`src/rtl/bitwise_logic_pipe_if.sv`:
```
// ---------------------------------------------------------------------------
// bitwise_logic_pipe_if
// Handshake bundle for the bitwise logic-ops unit.
//   Input side : in_valid/in_ready, a, b, op, acc_use
//   Output side: out_valid/out_ready, result, zero, all_ones, popcnt
// master = producer/consumer around the unit, slave = the unit itself.
// ---------------------------------------------------------------------------
interface bitwise_logic_pipe_if #(
  parameter int WIDTH = 64
);
  localparam int CNT_W = $clog2(WIDTH + 1);

  logic             in_valid;
  logic             in_ready;
  logic [WIDTH-1:0] a;
  logic [WIDTH-1:0] b;
  logic [2:0]       op;
  logic             acc_use;
  logic             out_valid;
  logic             out_ready;
  logic [WIDTH-1:0] result;
  logic             zero;
  logic             all_ones;
  logic [CNT_W-1:0] popcnt;

  modport master (
    output in_valid, a, b, op, acc_use, out_ready,
    input  in_ready, out_valid, result, zero, all_ones, popcnt
  );

  modport slave (
    input  in_valid, a, b, op, acc_use, out_ready,
    output in_ready, out_valid, result, zero, all_ones, popcnt
  );
endinterface

```
`src/rtl/bitwise_logic_pipe.sv`:
```
// ---------------------------------------------------------------------------
// bitwise_logic_pipe
// Two-stage bitwise logic unit with optional accumulator operand and
// registered result flags.
//   clk   : rising-edge clock
//   reset : synchronous, active-high
//   bus   : bitwise_logic_pipe_if.slave
//           in_valid/in_ready accept a, b, op, acc_use
//           out_valid/out_ready deliver result, zero, all_ones, popcnt
// op: 000 X&B, 001 X|B, 010 X^B, 011 ~(X|B), 100 ~(X&B), 101 ~(X^B),
//     110 X&~B, 111 B      where X = acc_use ? acc : a
// ---------------------------------------------------------------------------

// Single bit slice of the operation mux.
module blp_lane (
  input  logic       i_x,
  input  logic       i_b,
  input  logic [2:0] i_op,
  output logic       o_r
);
  always_comb begin
    o_r = 1'b0;
    unique case (i_op)
      3'b000: o_r = i_x & i_b;
      3'b001: o_r = i_x | i_b;
      3'b010: o_r = i_x ^ i_b;
      3'b011: o_r = ~(i_x | i_b);
      3'b100: o_r = ~(i_x & i_b);
      3'b101: o_r = ~(i_x ^ i_b);
      3'b110: o_r = i_x & ~i_b;
      3'b111: o_r = i_b;
      default: o_r = 1'b0;
    endcase
  end
endmodule

module bitwise_logic_pipe #(
  parameter int WIDTH = 64
) (
  input  logic                 clk,
  input  logic                 reset,
  bitwise_logic_pipe_if.slave  bus
);
  localparam int CNT_W = $clog2(WIDTH + 1);

  // stage 1
  logic             r_v1;
  logic [WIDTH-1:0] r_r1;
  logic [WIDTH-1:0] r_acc;
  // stage 2 (output)
  logic             r_v2;
  logic [WIDTH-1:0] r_result;
  logic             r_zero;
  logic             r_all_ones;
  logic [CNT_W-1:0] r_popcnt;

  logic [WIDTH-1:0] w_x;
  logic [WIDTH-1:0] w_r;
  logic             w_in_ready;
  logic             w_accept;
  logic             w_move;
  logic [CNT_W-1:0] w_pc;

  assign w_x = bus.acc_use ? r_acc : bus.a;

  for (genvar i = 0; i < WIDTH; i++) begin : g_lane
    blp_lane u_lane (
      .i_x  (w_x[i]),
      .i_b  (bus.b[i]),
      .i_op (bus.op),
      .o_r  (w_r[i])
    );
  end

  // Stage 1 can take new data if empty, if stage 2 has room, or if stage 2
  // drains this cycle (then stage 1 moves forward on the same edge).
  assign w_in_ready = !reset && (!r_v1 || !r_v2 || bus.out_ready);
  assign w_accept   = bus.in_valid && w_in_ready;
  assign w_move     = r_v1 && (!r_v2 || bus.out_ready);

  always_comb begin
    w_pc = '0;
    for (int i = 0; i < WIDTH; i++)
      w_pc = w_pc + CNT_W'(r_r1[i]);
  end

  always_ff @(posedge clk) begin
    if (reset) begin
      r_v1       <= 1'b0;
      r_r1       <= '0;
      r_acc      <= '0;
      r_v2       <= 1'b0;
      r_result   <= '0;
      r_zero     <= 1'b0;
      r_all_ones <= 1'b0;
      r_popcnt   <= '0;
    end else begin
      // acc tracks the newest accepted result so acc_use chains without bubbles
      if (w_accept) begin
        r_v1  <= 1'b1;
        r_r1  <= w_r;
        r_acc <= w_r;
      end else if (w_move) begin
        r_v1  <= 1'b0;
      end

      if (w_move) begin
        r_v2       <= 1'b1;
        r_result   <= r_r1;
        r_zero     <= (r_r1 == '0);
        r_all_ones <= &r_r1;
        r_popcnt   <= w_pc;
      end else if (bus.out_ready) begin
        r_v2 <= 1'b0;
      end
    end
  end

  assign bus.in_ready  = w_in_ready;
  assign bus.out_valid = r_v2;
  assign bus.result    = r_result;
  assign bus.zero      = r_zero;
  assign bus.all_ones  = r_all_ones;
  assign bus.popcnt    = r_popcnt;
endmodule

```
`src/flat_wrapper.sv`:
```
// flat-port wrapper written by rule: the top's interface ports become plain ports
module bitwise_logic_pipe_flat 
#(
  parameter int WIDTH = 64
)
  (clk, reset, bus_in_valid, bus_a, bus_b, bus_op, bus_acc_use, bus_out_ready, bus_in_ready, bus_out_valid, bus_result, bus_zero, bus_all_ones, bus_popcnt);
  bitwise_logic_pipe_if #(.WIDTH(WIDTH)) bus_i ();
  input  logic clk;
  input  logic reset;
  input wire logic [$bits(bus_i.in_valid)-1:0] bus_in_valid;
  input wire logic [$bits(bus_i.a)-1:0] bus_a;
  input wire logic [$bits(bus_i.b)-1:0] bus_b;
  input wire logic [$bits(bus_i.op)-1:0] bus_op;
  input wire logic [$bits(bus_i.acc_use)-1:0] bus_acc_use;
  input wire logic [$bits(bus_i.out_ready)-1:0] bus_out_ready;
  output wire logic [$bits(bus_i.in_ready)-1:0] bus_in_ready;
  output wire logic [$bits(bus_i.out_valid)-1:0] bus_out_valid;
  output wire logic [$bits(bus_i.result)-1:0] bus_result;
  output wire logic [$bits(bus_i.zero)-1:0] bus_zero;
  output wire logic [$bits(bus_i.all_ones)-1:0] bus_all_ones;
  output wire logic [$bits(bus_i.popcnt)-1:0] bus_popcnt;
  assign bus_i.in_valid = bus_in_valid;
  assign bus_i.a = bus_a;
  assign bus_i.b = bus_b;
  assign bus_i.op = bus_op;
  assign bus_i.acc_use = bus_acc_use;
  assign bus_i.out_ready = bus_out_ready;
  assign bus_in_ready = bus_i.in_ready;
  assign bus_out_valid = bus_i.out_valid;
  assign bus_result = bus_i.result;
  assign bus_zero = bus_i.zero;
  assign bus_all_ones = bus_i.all_ones;
  assign bus_popcnt = bus_i.popcnt;
  bitwise_logic_pipe #(.WIDTH(WIDTH)) u_core (.clk(clk), .reset(reset), .bus(bus_i));
endmodule
```
`config.mk`:
```
export PLATFORM = asap7
export DESIGN_NAME = bitwise_logic_pipe_flat
export DESIGN_NICKNAME = d
export VERILOG_FILES = /design/src/rtl/bitwise_logic_pipe_if.sv /design/src/rtl/bitwise_logic_pipe.sv /design/src/flat_wrapper.sv
export SDC_FILE = /design/constraint.sdc
export NUM_CORES = 1
export LEC_CHECK = 0
export ABC_AREA = 1
export BUFFER_PORTS_ARGS = -buffer_cell BUFx3_ASAP7_75t_R
export CORE_MARGIN = 0.5
export CORE_UTILIZATION = 29
export CORNER = TC
export CTS_CLUSTER_DIAMETER = 25
export CTS_CLUSTER_SIZE = 30
export DETAILED_ROUTE_END_ITERATION = 8
export SYNTH_ARGS = -nofsm -noshare
export SYNTH_HDL_FRONTEND = slang
export SYNTH_SLANG_ARGS = --single-unit
```
`constraint.sdc`:
```
# times in ps, capacitances in fF
create_clock -name clk -period 1200 [get_ports clk]
set_clock_uncertainty 10 [all_clocks]
set_input_delay 120 -clock clk [delete_from_list [all_inputs] [get_ports clk]]
set_output_delay 120 -clock clk [all_outputs]
set_load 2 [all_outputs]
```
# ---- After elaboration in Yosys (flattened, before gate mapping)
# Index checks and enable logic that the tools add are counted.
dict set report word_totals {
  regBits 139
  in_bits 136
}
dict set report op_classes {
  n_eq_ne 7
  mux 69
  add_sub_neg 63
  n_reduce_logical 14
  n_bitwise 512
}
# op n
set ops {}
lappend ops {{case mux 1 bit (8 select lines)} 64}
lappend ops {{adder 7 x 1 -> 7 bit} 62}
lappend ops {{NOT 1 bit} 256}
lappend ops {{AND 1 bit} 128}
lappend ops {{logical NOT 64 bit} 1}
lappend ops {{2-to-1 mux 64 bit} 1}
lappend ops {{bitwise OR 1 bit} 64}
lappend ops {{AND reduction 64 bit} 1}
lappend ops {{XOR 1 bit} 64}
lappend ops {{equality test 3 bit (second input constant)} 4}
lappend ops {{equality test 3 x 2 -> 1 bit (second input constant)} 2}
lappend ops {{2-to-1 mux 1 bit} 4}
lappend ops {{nonzero test 2 bit} 2}
lappend ops {{equality test 3 x 1 -> 1 bit (second input constant)} 1}
lappend ops {{logical AND 1 bit} 3}
lappend ops {{logical NOT 1 bit} 3}
lappend ops {{logical NOT 3 bit} 1}
lappend ops {{logical OR 1 bit} 3}
lappend ops {{adder 1 x 1 -> 2 bit} 1}

# ---- Logic depth before layout (Yosys ltp)
# Gate-level depths: netlist (run 1).
dict set report logic_depth {
  word_depth 63
  ltp_mapped 24
  depth_no_buf 23
}

# ---- Hierarchy
# Synthesis (run 1) repeated with hierarchy kept, for this count alone.
dict set report unflattened {
  hier_cells 2700
  hier_area_um2 286.905
}
# module n_inst cells_each area_per_inst_um2 seq_area_each_um2
set modules_own_cells {}
lappend modules_own_cells {blp_lane 64 27 2.639 0.000}
lappend modules_own_cells {bitwise_logic_pipe 1 972 118.011 40.532}

# ---- Least setup slack after synthesis (run 1)
# No wires, ideal clock.
dict set report synth_path {
  path_kind {flip-flop to flip-flop}
  startpoint {register u_core.r_r1[0]}
  endpoint {register u_core.r_popcnt[5] (netlist: u_core.bus.popcnt[5])}
  arrival_ps 858.0
  stages_incl_launch_ff 25
  slack_ps 311.1
  n_path_buf 1
  cell_sequence {DFFHQNx1 -> BUFx2 -> XNOR2x2 -> FAx1 -> INVx1 -> FAx1 -> INVx1 -> FAx1 -> INVx1 -> FAx1 -> INVx1 -> FAx1 -> INVx1 -> FAx1 -> INVx1 -> FAx1 -> FAx1 -> FAx1 -> INVx1 -> OAI21x1 -> OA22x2 -> AOI21x1 -> OAI21x1 -> XOR2x2 -> AOI21x1}
}
dict set report synth_between {
  elab_chain_len 63
}
# item line
set synth_lines {}
lappend synth_lines {{from (decl)} bitwise_logic_pipe.sv:48} ;# logic [WIDTH-1:0] r_r1;
lappend synth_lines {{from (signal assigned)} bitwise_logic_pipe.sv:101} ;# r_r1 <= w_r;
lappend synth_lines {{adder 1 x 1 -> 2 bit} bitwise_logic_pipe.sv:84} ;# w_pc = w_pc + CNT_W'(r_r1[i]);
lappend synth_lines {{adder 7 x 1 -> 7 bit (62 in a row)} bitwise_logic_pipe.sv:84}
lappend synth_lines {{to (signal assigned)} bitwise_logic_pipe.sv:112} ;# r_popcnt <= w_pc;
lappend synth_lines {{to (decl)} bitwise_logic_pipe.sv:55} ;# logic [CNT_W-1:0] r_popcnt;
# No other way between the ends.
# A chain may end at the register's enable or synchronous reset.

# ---- Worst setup path in the final report (run 1)
dict set report layout_path {
  startpoint {register u_core.r_r1[36]}
  endpoint {register u_core.r_popcnt[5] (netlist: u_core.bus.popcnt[5])}
}
dict set report layout_between {
  elab_chain_len 28
}
# item line
set layout_lines {}
lappend layout_lines {{adder 7 x 1 -> 7 bit (28 in a row)} bitwise_logic_pipe.sv:84}
# No other way between the ends.

==> summary.txt, run 1 <==
Status
  – Status: completed

Timing
  – Final period util: 80.19%
  – Worst Max-Slew Pin Slew: about 270 ps
  – Final setup vio count: 0
  – Max-slew violations: 0
  – Final Hold Fails: 0
  – Min Clock Period, post-route: around 960 ps
  – Fmax: just over 1000 MHz
  – Setup tns final: 0 ps
  – Slew HR: between 10% and 20%
  – RSZ-0062 raised after global routing: false

Power and ir drop
  – Maximum vdd ir drop: 6976 uV
  – Gate power share: about 66%
  – Psw: between 0.4 and 0.5 mW
  – P per Cell Area: between 5000 and 6000 nW/um^2
  – Switching share of power: between 40% and 50%
  – Flop pwr share: around 16%
  – Int Power: roughly 0.64 mW
  – Leakage power: 176.9 nW
  – Clk network pwr share: between 10% and 20%

Finish
  – Share of cells above drive strength 1: between 20 and 30%
  – Multi-input logic area: between 100 and 150 um^2
  – Most frequent cells in the layout: INVx1 (236), AO21x1 (228), BUFx3 (221), NOR2x1 (178), DFFHQNx1 (139)
  – Layout overhead on the synthesized area: 13.74%
  – N_diodes: 0
  – Most common cell after layout, fill and taps aside: INVx1
  – Storage element area: about 41 um^2
  – Filler cells: just under 3000
  – Fin nets: a little under 2000
  – Finished Layout Cells: ~2000

Setup path
  – Worst Path Max Fanout: 4
  – Worst EP arrival: ~1000 ps
  – WP data required: approximately 1300 ps
  – RR Startpoint: u_core.r_r1[36]
  – Reg2Reg Depth: 20
  – Kind of start point of the critical path: flop
  – Worst Setup SP: u_core.r_r1[36]
  – Crit path kind: reg2reg
  – CP endpoint kind: flop

GRT
  – First-pass GRT wire length: roughly 8600 um
  – Global-route usage over all layers: between 10% and 20%
  – Number of global-route vias before repair: 14000
  – Largest net degree at the start of global routing: 84
  – Total grt overflow: 0

Drt
  – Drt first pass iters: 4
  – WL/cell: slightly below 3 um
  – M2 wire length: between 2000 and 2500 um
  – Via count: between 15000 and 20000
  – Antenna Nets Post-Route: 0
  – M3 WL post-DR: between 2000 and 3000 um
  – DR vias/cell: between 7 and 8
  – DR top layer: M5
  – M4 wire len: roughly 750 um
  – DRT iter0 DRCs: between 300 and 400
  – # DRC: 0
  – WL final: ~6000 um

Yosys
  – Largest family of logic cells by synthesized area: compound AO/OA/AOI/OAI gates
  – Mapped Nets: roughly 1800
  – YS warnings: 1
  – Seq/Total Area, Yosys: 22.00%
  – Area fraction in compound gates after synthesis: 38.19%
  – Gate Count Post-Synth: approximately 1600
  – Dominant cells by area after synthesis: DFFHQNx1 (22%), AO21x1 (11%), NOR2x1 (8.5%)
  – Synth Register Bits: 139
  – Synth area leader: DFFHQNx1
  – XOR/XNOR Fraction of Synth Area: 1.306%
  – Adder-cell share of the synthesized area: between 5 and 6%
  – Synth cell types: 38
  – Mean post-synth cell area: 0.1127 um^2
  – Simple-gate portion of the synthesized area: 21.53%
  – Post-Syn Area: between 150 and 200 um^2
  – Share of the synthesized area in the top cell type: between 20 and 25%

Clocking
  – Register clock-pin slew on the reported worst setup and hold paths: roughly 13 ps
  – Post-CTS Hold Fix Bufs: 0
  – H-tree depth: 4
  – Post-CTS setup buffers: 0
  – Latest clock arrival within the worst-skew pair: ~80 ps
  – CTS tree: built
  – CTS Buf Count: 17
  – Root Driver: BUFx8
  – Longest Clk Path Bufs: 2
  – Post-CTS Resized: 0
  – Clock sink count: 139

Placed design
  – HPWL after detailed placement: 4533 um
  – PortBufs: 210
  – Dpl cells: between 1500 and 2000
  – GPL Wtd Cong: 0.6241

Min path
  – Min-Delay Path Class: reg2reg
  – Hold Crit Start: u_core.r_r1[18]
  – WHS Path Cells: 1

Die
  – Initial core utilization: between 20% and 30%
  – Die H: roughly 26 um
  – Core area: around 630 um^2
  – Site row count: between 90 and 100
  – Num ports: around 210
  – Die area: 686.7 um^2
  – Die W: 26.20 um

Job
  – Max Cap Viol: 0
routing by layer:
layer  vias to the layer above  track usage (%)
M7                           -                0
M6                           0                0
M5                           0            2.201
M4                         142            4.531
M3                        1120            20.37
M2                        8761            24.13
M1                        5681                -
power by group through the flow:
stage / registers, mW / clock network [mW] / logic [mW]
global placement: 0.185 / 0 / 0.743
floorplan: 0.178 / 0 / 0.683
finish: 0.181 / 0.198 / 0.751
CTS: 0.181 / 0.199 / 0.751
detailed placement: 0.185 / 0 / 0.751
global route: 0.182 / 0.204 / 0.782
kinds of logic (layout without fill, tap and decap cells):
kind of cell | after synthesis | count (layout)
flops | 139 | 139
buf+inv | 354 | 501
fa+ha+maj | 53 | 53
xor+xnor | 15 | 15
compound gates | 644 | 644
simple gates | 430 | 430
path summary, 6_finish.rpt:
kind | to | slack (ps)
worst max-delay path | u_core.bus.popcnt[5] | 238
worst min-delay path | u_core.r_r1[18] | 50
worst max register to register | u_core.bus.popcnt[5] | 238
worst min register to register | u_core.r_r1[18] | 50
state kept, by name (all words and copies together) (netlist names):
signal                cells
u_core.bus.result        64
u_core.r_v1               1
u_core.bus.zero           1
u_core.bus.all_ones       1
u_core.r_r1              64
u_core.bus.out_valid      1
u_core.bus.popcnt         7
Yosys cell counts, drive strengths merged:
library cell,number
AND4,25
AND3,53
BUF,108
AO21,239
OA211,1
NAND3,2
OAI22,58
AOI221,17
NOR3,2
OAI21,75
AND5,1
OA22,15
AOI21,82
AOI22,12
FA,53
OA21,137
INV,246
NAND2,46
XNOR2,4
OR4,10
OR3,49
OR5,1
XOR2,11
AND2,52
NOR2,189
DFFHQN,139
AO22,8
cell type report:
cell class	count	area share (%)
inverter	246	5.225
clock inverter	10	0.8280
multi-input combinational	1142	58.84
timing repair buffer	223	9.345
sequential	139	19.34
clock buffer	22	3.180
tap	233	3.242
per-stage QoR:
stage	utilization, %	worst slack, ps	instance area (um^2)	hold WS, ps	power [mW]
3_5_place_dp	31.83	237.9	201.1	49.23	0.9360
2_1_floorplan	-	311.1	184.2	45.63	0.8611
5_1_grt	33.16	192.7	209.5	52.09	1.168
3_3_place_gp	31.83	252.2	201.1	48.36	0.9278
4_1_cts	33.16	235.5	209.5	49.42	1.132
6_report	33.16	237.8	209.5	49.58	1.130
worst max-delay path: stages, from the launching register on:
cell and delay (ps):
DFFHQNx1 66, INVx1 31, FAx1 79, FAx1 89
FAx1 79, FAx1 67, INVx1 24, FAx1 57
INVx1 22, FAx1 58, INVx1 23, FAx1 66
FAx1 75, FAx1 56, INVx1 20, OAI21x1 14
OA22x2 30, AOI21x1 11, OAI21x1 19, XOR2x2 31
AOI21x1 11
No activity file was read; power rests on OpenSTA's default activity.
==> run 2, diff against run 1 <==
==> constraint.sdc (replaced) <==
# times in ps, capacitances in fF
create_clock -name clk -period 950 [get_ports clk]
set_clock_uncertainty 10 [all_clocks]
set_input_delay 95 -clock clk [delete_from_list [all_inputs] [get_ports clk]]
set_output_delay 95 -clock clk [all_outputs]
set_load 2 [all_outputs]
==> summary.txt, run 2 (synthesized netlist as in run 1, its figures left out) <==
Clocking
  – Register clock-pin slew on the reported worst setup and hold paths: 14 ps
  – Clock sink count: between 100 and 150
  – Latest clock arrival within the worst-skew pair: 90 ps
  – CTS tree: built
  – Longest Clk Path Bufs: 2
  – Root Driver: BUFx8
  – H-tree depth: 4
  – CTS Buf Count: 17

Setup path
  – CP Buf/Inv Count: 7
  – Crit path kind: reg2reg
  – Crit-path cells: FAx1, INVx1, FAx1, INVx1, FAx1, INVx1, FAx1, INVx1, FAx1, INVx1, FAx1, INVx1, FAx1, FAx1, FAx1, INVx1, OAI21x1, OA22x2, AOI21x1, OAI21x1, XOR2x2, AOI21x1
  – Delay of the slowest cell on the worst path: approximately 76 ps
  – CP endpoint kind: flop
  – Slowest stage cell, crit path: DFFHQNx1
  – Kind of start point of the critical path: flop
  – Delay-heaviest family, CP: adder cells
  – WP data required: 997 ps
  – Worst EP arrival: between 900 and 1000 ps
  – Worst path most repeated cell: FAx1
  – Worst Path Max Fanout: 5

Die
  – Num ports: 211
  – Die area: ~690 um^2
  – Core area: 631.9 um^2
  – Site row count: slightly above 90
  – Die H: approximately 26 um
  – Initial core utilization: a little under 30%
  – Die W: between 20 and 30 um

Timing
  – Final Hold Fails: 0
  – Fmax: approximately 1100 MHz
  – Slew HR: around 18%
  – Final period util: between 90% and 100%
  – Hold WS: around 36 ps
  – Max-slew violations: 0
  – Final setup vio count: 0
  – Worst Max-Slew Pin Slew: 263.1 ps
  – RSZ-0062 raised after global routing: true
  – Min Clock Period, post-route: around 930 ps

Finish
  – Design area: between 200 and 250 um^2
  – N_diodes: 0
  – Fin nets: just under 2000
  – Most frequent cells in the layout: BUFx3 (249), INVx1 (234), AO21x1 (228), NOR2x1 (178)
  – Finished Layout Cells: roughly 2000
  – Filler cells: 3000
  – Layout overhead on the synthesized area: 15.31%
  – Share of cells above drive strength 1: between 20% and 30%
  – Final core occ: 33.62%
  – Multi-input logic area: roughly 120 um^2
  – Most common cell after layout, fill and taps aside: BUFx3
  – Storage element area: 40.56 um^2

GRT
  – Number of global-route vias before repair: 14130
  – Total grt overflow: 0
  – Global-route usage over all layers: approximately a tenth
  – First-pass GRT wire length: roughly 8500 um
  – Largest net degree at the start of global routing: just over 80

Placed design
  – Dpl cells: 2003
  – GPL Wtd Cong: roughly 0.6
  – HPWL after detailed placement: between 4000 and 5000 um
  – PortBufs: 210
  – Area after DPL: 202.8 um^2

Drt
  – DR vias/cell: around 7.7
  – # DRC: 0
  – Via count: approximately 16000
  – DRT iter0 DRCs: roughly 290
  – WL/cell: between 2 and 3 um
  – Drt first pass iters: 4
  – WL final: approximately 5900 um
  – Antenna Nets Post-Route: 0

Job
  – Max Cap Viol: 0

Power and ir drop
  – Leakage power: about 180 nW
  – P per Cell Area: around 6700 nW/um^2
  – Overall Power: 1.422 mW
  – Maximum vdd ir drop: about 10000 uV

Min path
  – Min-Delay Path Class: in2reg

Status
  – Status: completed
==> run 2: cell count changes in the layout (fill, tap and decap cells not counted), sizes merged <==
cell / change
INV: -2
CKINVDC: +2
BUF: +27
==> run 2: worst paths after layout <==
path,startpoint,end,slack (ps),depth (start not counted)
max,u_core.r_r1[6],u_core.bus.popcnt[5],23,22
min,bus_in_valid,u_core.r_v1,36,2
max reg2reg,u_core.r_r1[6],u_core.bus.popcnt[5],23,22
min reg2reg,u_core.r_v1,u_core.bus.out_valid,54,1
==> run 2: stage by stage <==
step	setup TNS [ps]	setup WS, ps
finish	0	23.18
global route	-26.75	-13.34
CTS	0	3.861
detailed placement	-4.666	-4.666
global placement	0	4.382
floorplan	0	61.12
==> run 2: what timing repair did <==
item / CTS / global route
setup endpoints to repair: 2 / 3
gates resized for setup: 0 / 5
hold buffers: 0 / 0
setup buffers: 0 / 7
pin swaps: 3 / 17
==> run 2: area by class of cell <==
cell class / instances / share of cell area (%)
Multi-Input combinational cell: 1142 / 58.04
Sequential cell: 139 / 19.09
Timing Repair Buffer: 250 / 10.30
Inverter: 246 / 5.175
Tap cell: 233 / 3.198
Clock buffer: 22 / 3.116
Clock inverter: 10 / 1.078
==> run 2: power by group <==
group / leakage, nW / switching, mW / internal (mW) / total (mW)
registers: 31.4 / 0.0232 / 0.201 / 0.224
logic: 138 / 0.493 / 0.449 / 0.943
clock network: 12.1 / 0.0983 / 0.157 / 0.255
==> run 2: per-layer routing <==
layer	wire length [um]	track usage, %
M6	0	0
M4	728	3.872
M2	2193	24.04
M7	0	0
M5	210	2.501
M3	2766	20.12
==> run 3, diff against run 2 <==
--- a/config.mk
+++ b/config.mk
@@ -13,6 +13,8 @@
 export CTS_CLUSTER_DIAMETER = 25
 export CTS_CLUSTER_SIZE = 30
 export DETAILED_ROUTE_END_ITERATION = 8
+export HOLD_SLACK_MARGIN = 6.0
+export PLACE_DENSITY = 0.46
 export SYNTH_ARGS = -nofsm -noshare
 export SYNTH_HDL_FRONTEND = slang
 export SYNTH_SLANG_ARGS = --single-unit
==> summary.txt, run 3 (synthesized netlist as in run 1, its figures left out) <==
Power and ir drop
  – P per Cell Area: approximately 6700 nW/um^2
  – Leakage power: 181.9 nW
  – Maximum vdd ir drop: 10800 uV
  – Overall Power: about 1.4 mW

Placed design
  – HPWL after detailed placement: approximately 4500 um
  – Post-place setup slack: -10.36 ps
  – PortBufs: 210
  – GPL Wtd Cong: 0.6285
  – Dpl cells: around 2000

Clocking
  – CTS tree: built
  – Root Driver: BUFx8
  – Longest Clk Path Bufs: 2
  – CTS Buf Count: 17
  – Post-CTS Hold Fix Bufs: 0
  – Register clock-pin slew on the reported worst setup and hold paths: 14 ps
  – H-tree depth: 4
  – Clock sink count: 139
  – Latest clock arrival within the worst-skew pair: approximately 89 ps

Finish
  – Fin nets: ~2000
  – Share of cells above drive strength 1: 30.04%
  – Most frequent cells in the layout: BUFx3 (250), INVx1 (234), AO21x1 (228), NOR2x1 (178)
  – Layout overhead on the synthesized area: 15.56%
  – Most common cell after layout, fill and taps aside: BUFx3
  – N_diodes: 0
  – Finished Layout Cells: between 2000 and 2500

Timing
  – RSZ-0062 raised after global routing: true
  – Final setup vio count: 0
  – Final Hold Fails: 0
  – Slew HR: 14.73%
  – Worst Max-Slew Pin Slew: between 200 and 300 ps
  – Final period util: approximately 98%
  – Fmax: approximately 1100 MHz
  – Worst setup margin: roughly 18 ps
  – Min Clock Period, post-route: around 930 ps
  – Max-slew violations: 0

Setup path
  – CP endpoint kind: flop
  – WP data required: 1008 ps
  – Kind of start point of the critical path: flop
  – Worst Path Max Fanout: 4
  – Crit path kind: reg2reg
  – Worst EP arrival: slightly below 1000 ps

Min path
  – Min-Delay Path Class: in2reg

Status
  – Status: completed

Drt
  – DRT iter0 DRCs: between 200 and 300
  – Via count: roughly 15000
  – WL/cell: 2.932 um
  – Antenna Nets Post-Route: 0
  – Drt first pass iters: 4
  – # DRC: 0
  – DR vias/cell: 7.501
  – WL final: approximately 6000 um

Die
  – Num ports: about 210
  – Die area: around 690 um^2
  – Initial core utilization: between 20 and 30%
  – Die W: between 20 and 30 um
  – Core area: between 600 and 700 um^2
  – Site row count: 93
  – Die H: 26.20 um

GRT
  – Global-route usage over all layers: 10.58%
  – Total grt overflow: 0
  – First-pass GRT wire length: ~8600 um
  – Largest net degree at the start of global routing: 76
  – Number of global-route vias before repair: about 14000

Job
  – Max Cap Viol: 0
==> run 3: timing repair <==
item | 4_1_cts | 5_1_grt
pin swaps | 4 | 17
setup endpoints to repair | 2 | 4
gates resized for setup | 0 | 4
setup buffers | 0 | 6
==> run 3: stage by stage <==
stage | TNS [ps] | util [%] | cell area, um^2 | hold WS [ps]
2_1_floorplan | 0 | - | 184.2 | 45.63
3_3_place_gp | 0 | 32.15 | 203.2 | 48.16
3_5_place_dp | -15.19 | 32.15 | 203.2 | 48.69
4_1_cts | 0 | 33.60 | 212.3 | 20.90
5_1_grt | -24.62 | 33.69 | 212.9 | 17.99
6_report | 0 | 33.69 | 212.9 | 22.54
==> run 3: worst max-delay path, cell delays in order, from the launching register on <==
cell,delay (ps)
DFFHQNx1,63
INVx1,30
FAx1,70
FAx1,67
INVx1,23
FAx1,52
INVx1,23
FAx1,61
INVx1,26
FAx1,59
INVx1,23
FAx1,60
INVx1,23
FAx1,67
FAx1,75
FAx1,44
BUFx3,32
FAx1,20
OA21x2,29
OA21x2,24
XOR2x2,26
AOI21x1,11
==> run 3: routing by layer <==
metal	track usage [%]	wire length [um]	vias to the layer above
M7	0.1565	10	-
M1	-	-	5741
M6	0.009353	0	2
M4	3.782	546	166
M3	20.65	2845	916
M5	2.348	156	4
M2	24.69	2433	8504
==> run 3: final timing paths <==
check	start	end	slack (ps)	cells after the start
max reg2reg	u_core.r_r1[20]	u_core.bus.popcnt[4]	18	21
min reg2reg	u_core.r_r1[18]	u_core.r_r1[18]	52	1
max	u_core.r_r1[20]	u_core.bus.popcnt[4]	18	21
min	bus_in_valid	u_core.r_v1	23	2
==> run 3: final cells by class <==
class	instances	area [um^2]
Multi-Input combinational cell	1142	123.3
Timing Repair Buffer	252	22.12
Clock buffer	21	6.823
Sequential cell	139	40.56
Fill cell	3116	419.0
Inverter	246	10.98
Tap cell	233	6.794
Clock inverter	11	2.333
==> run 3: report_power, final <==
group | total, mW | switching (mW) | internal (mW)
logic | 0.947 | 0.497 | 0.451
clock network | 0.262 | 0.0981 | 0.164
registers | 0.224 | 0.0229 | 0.201
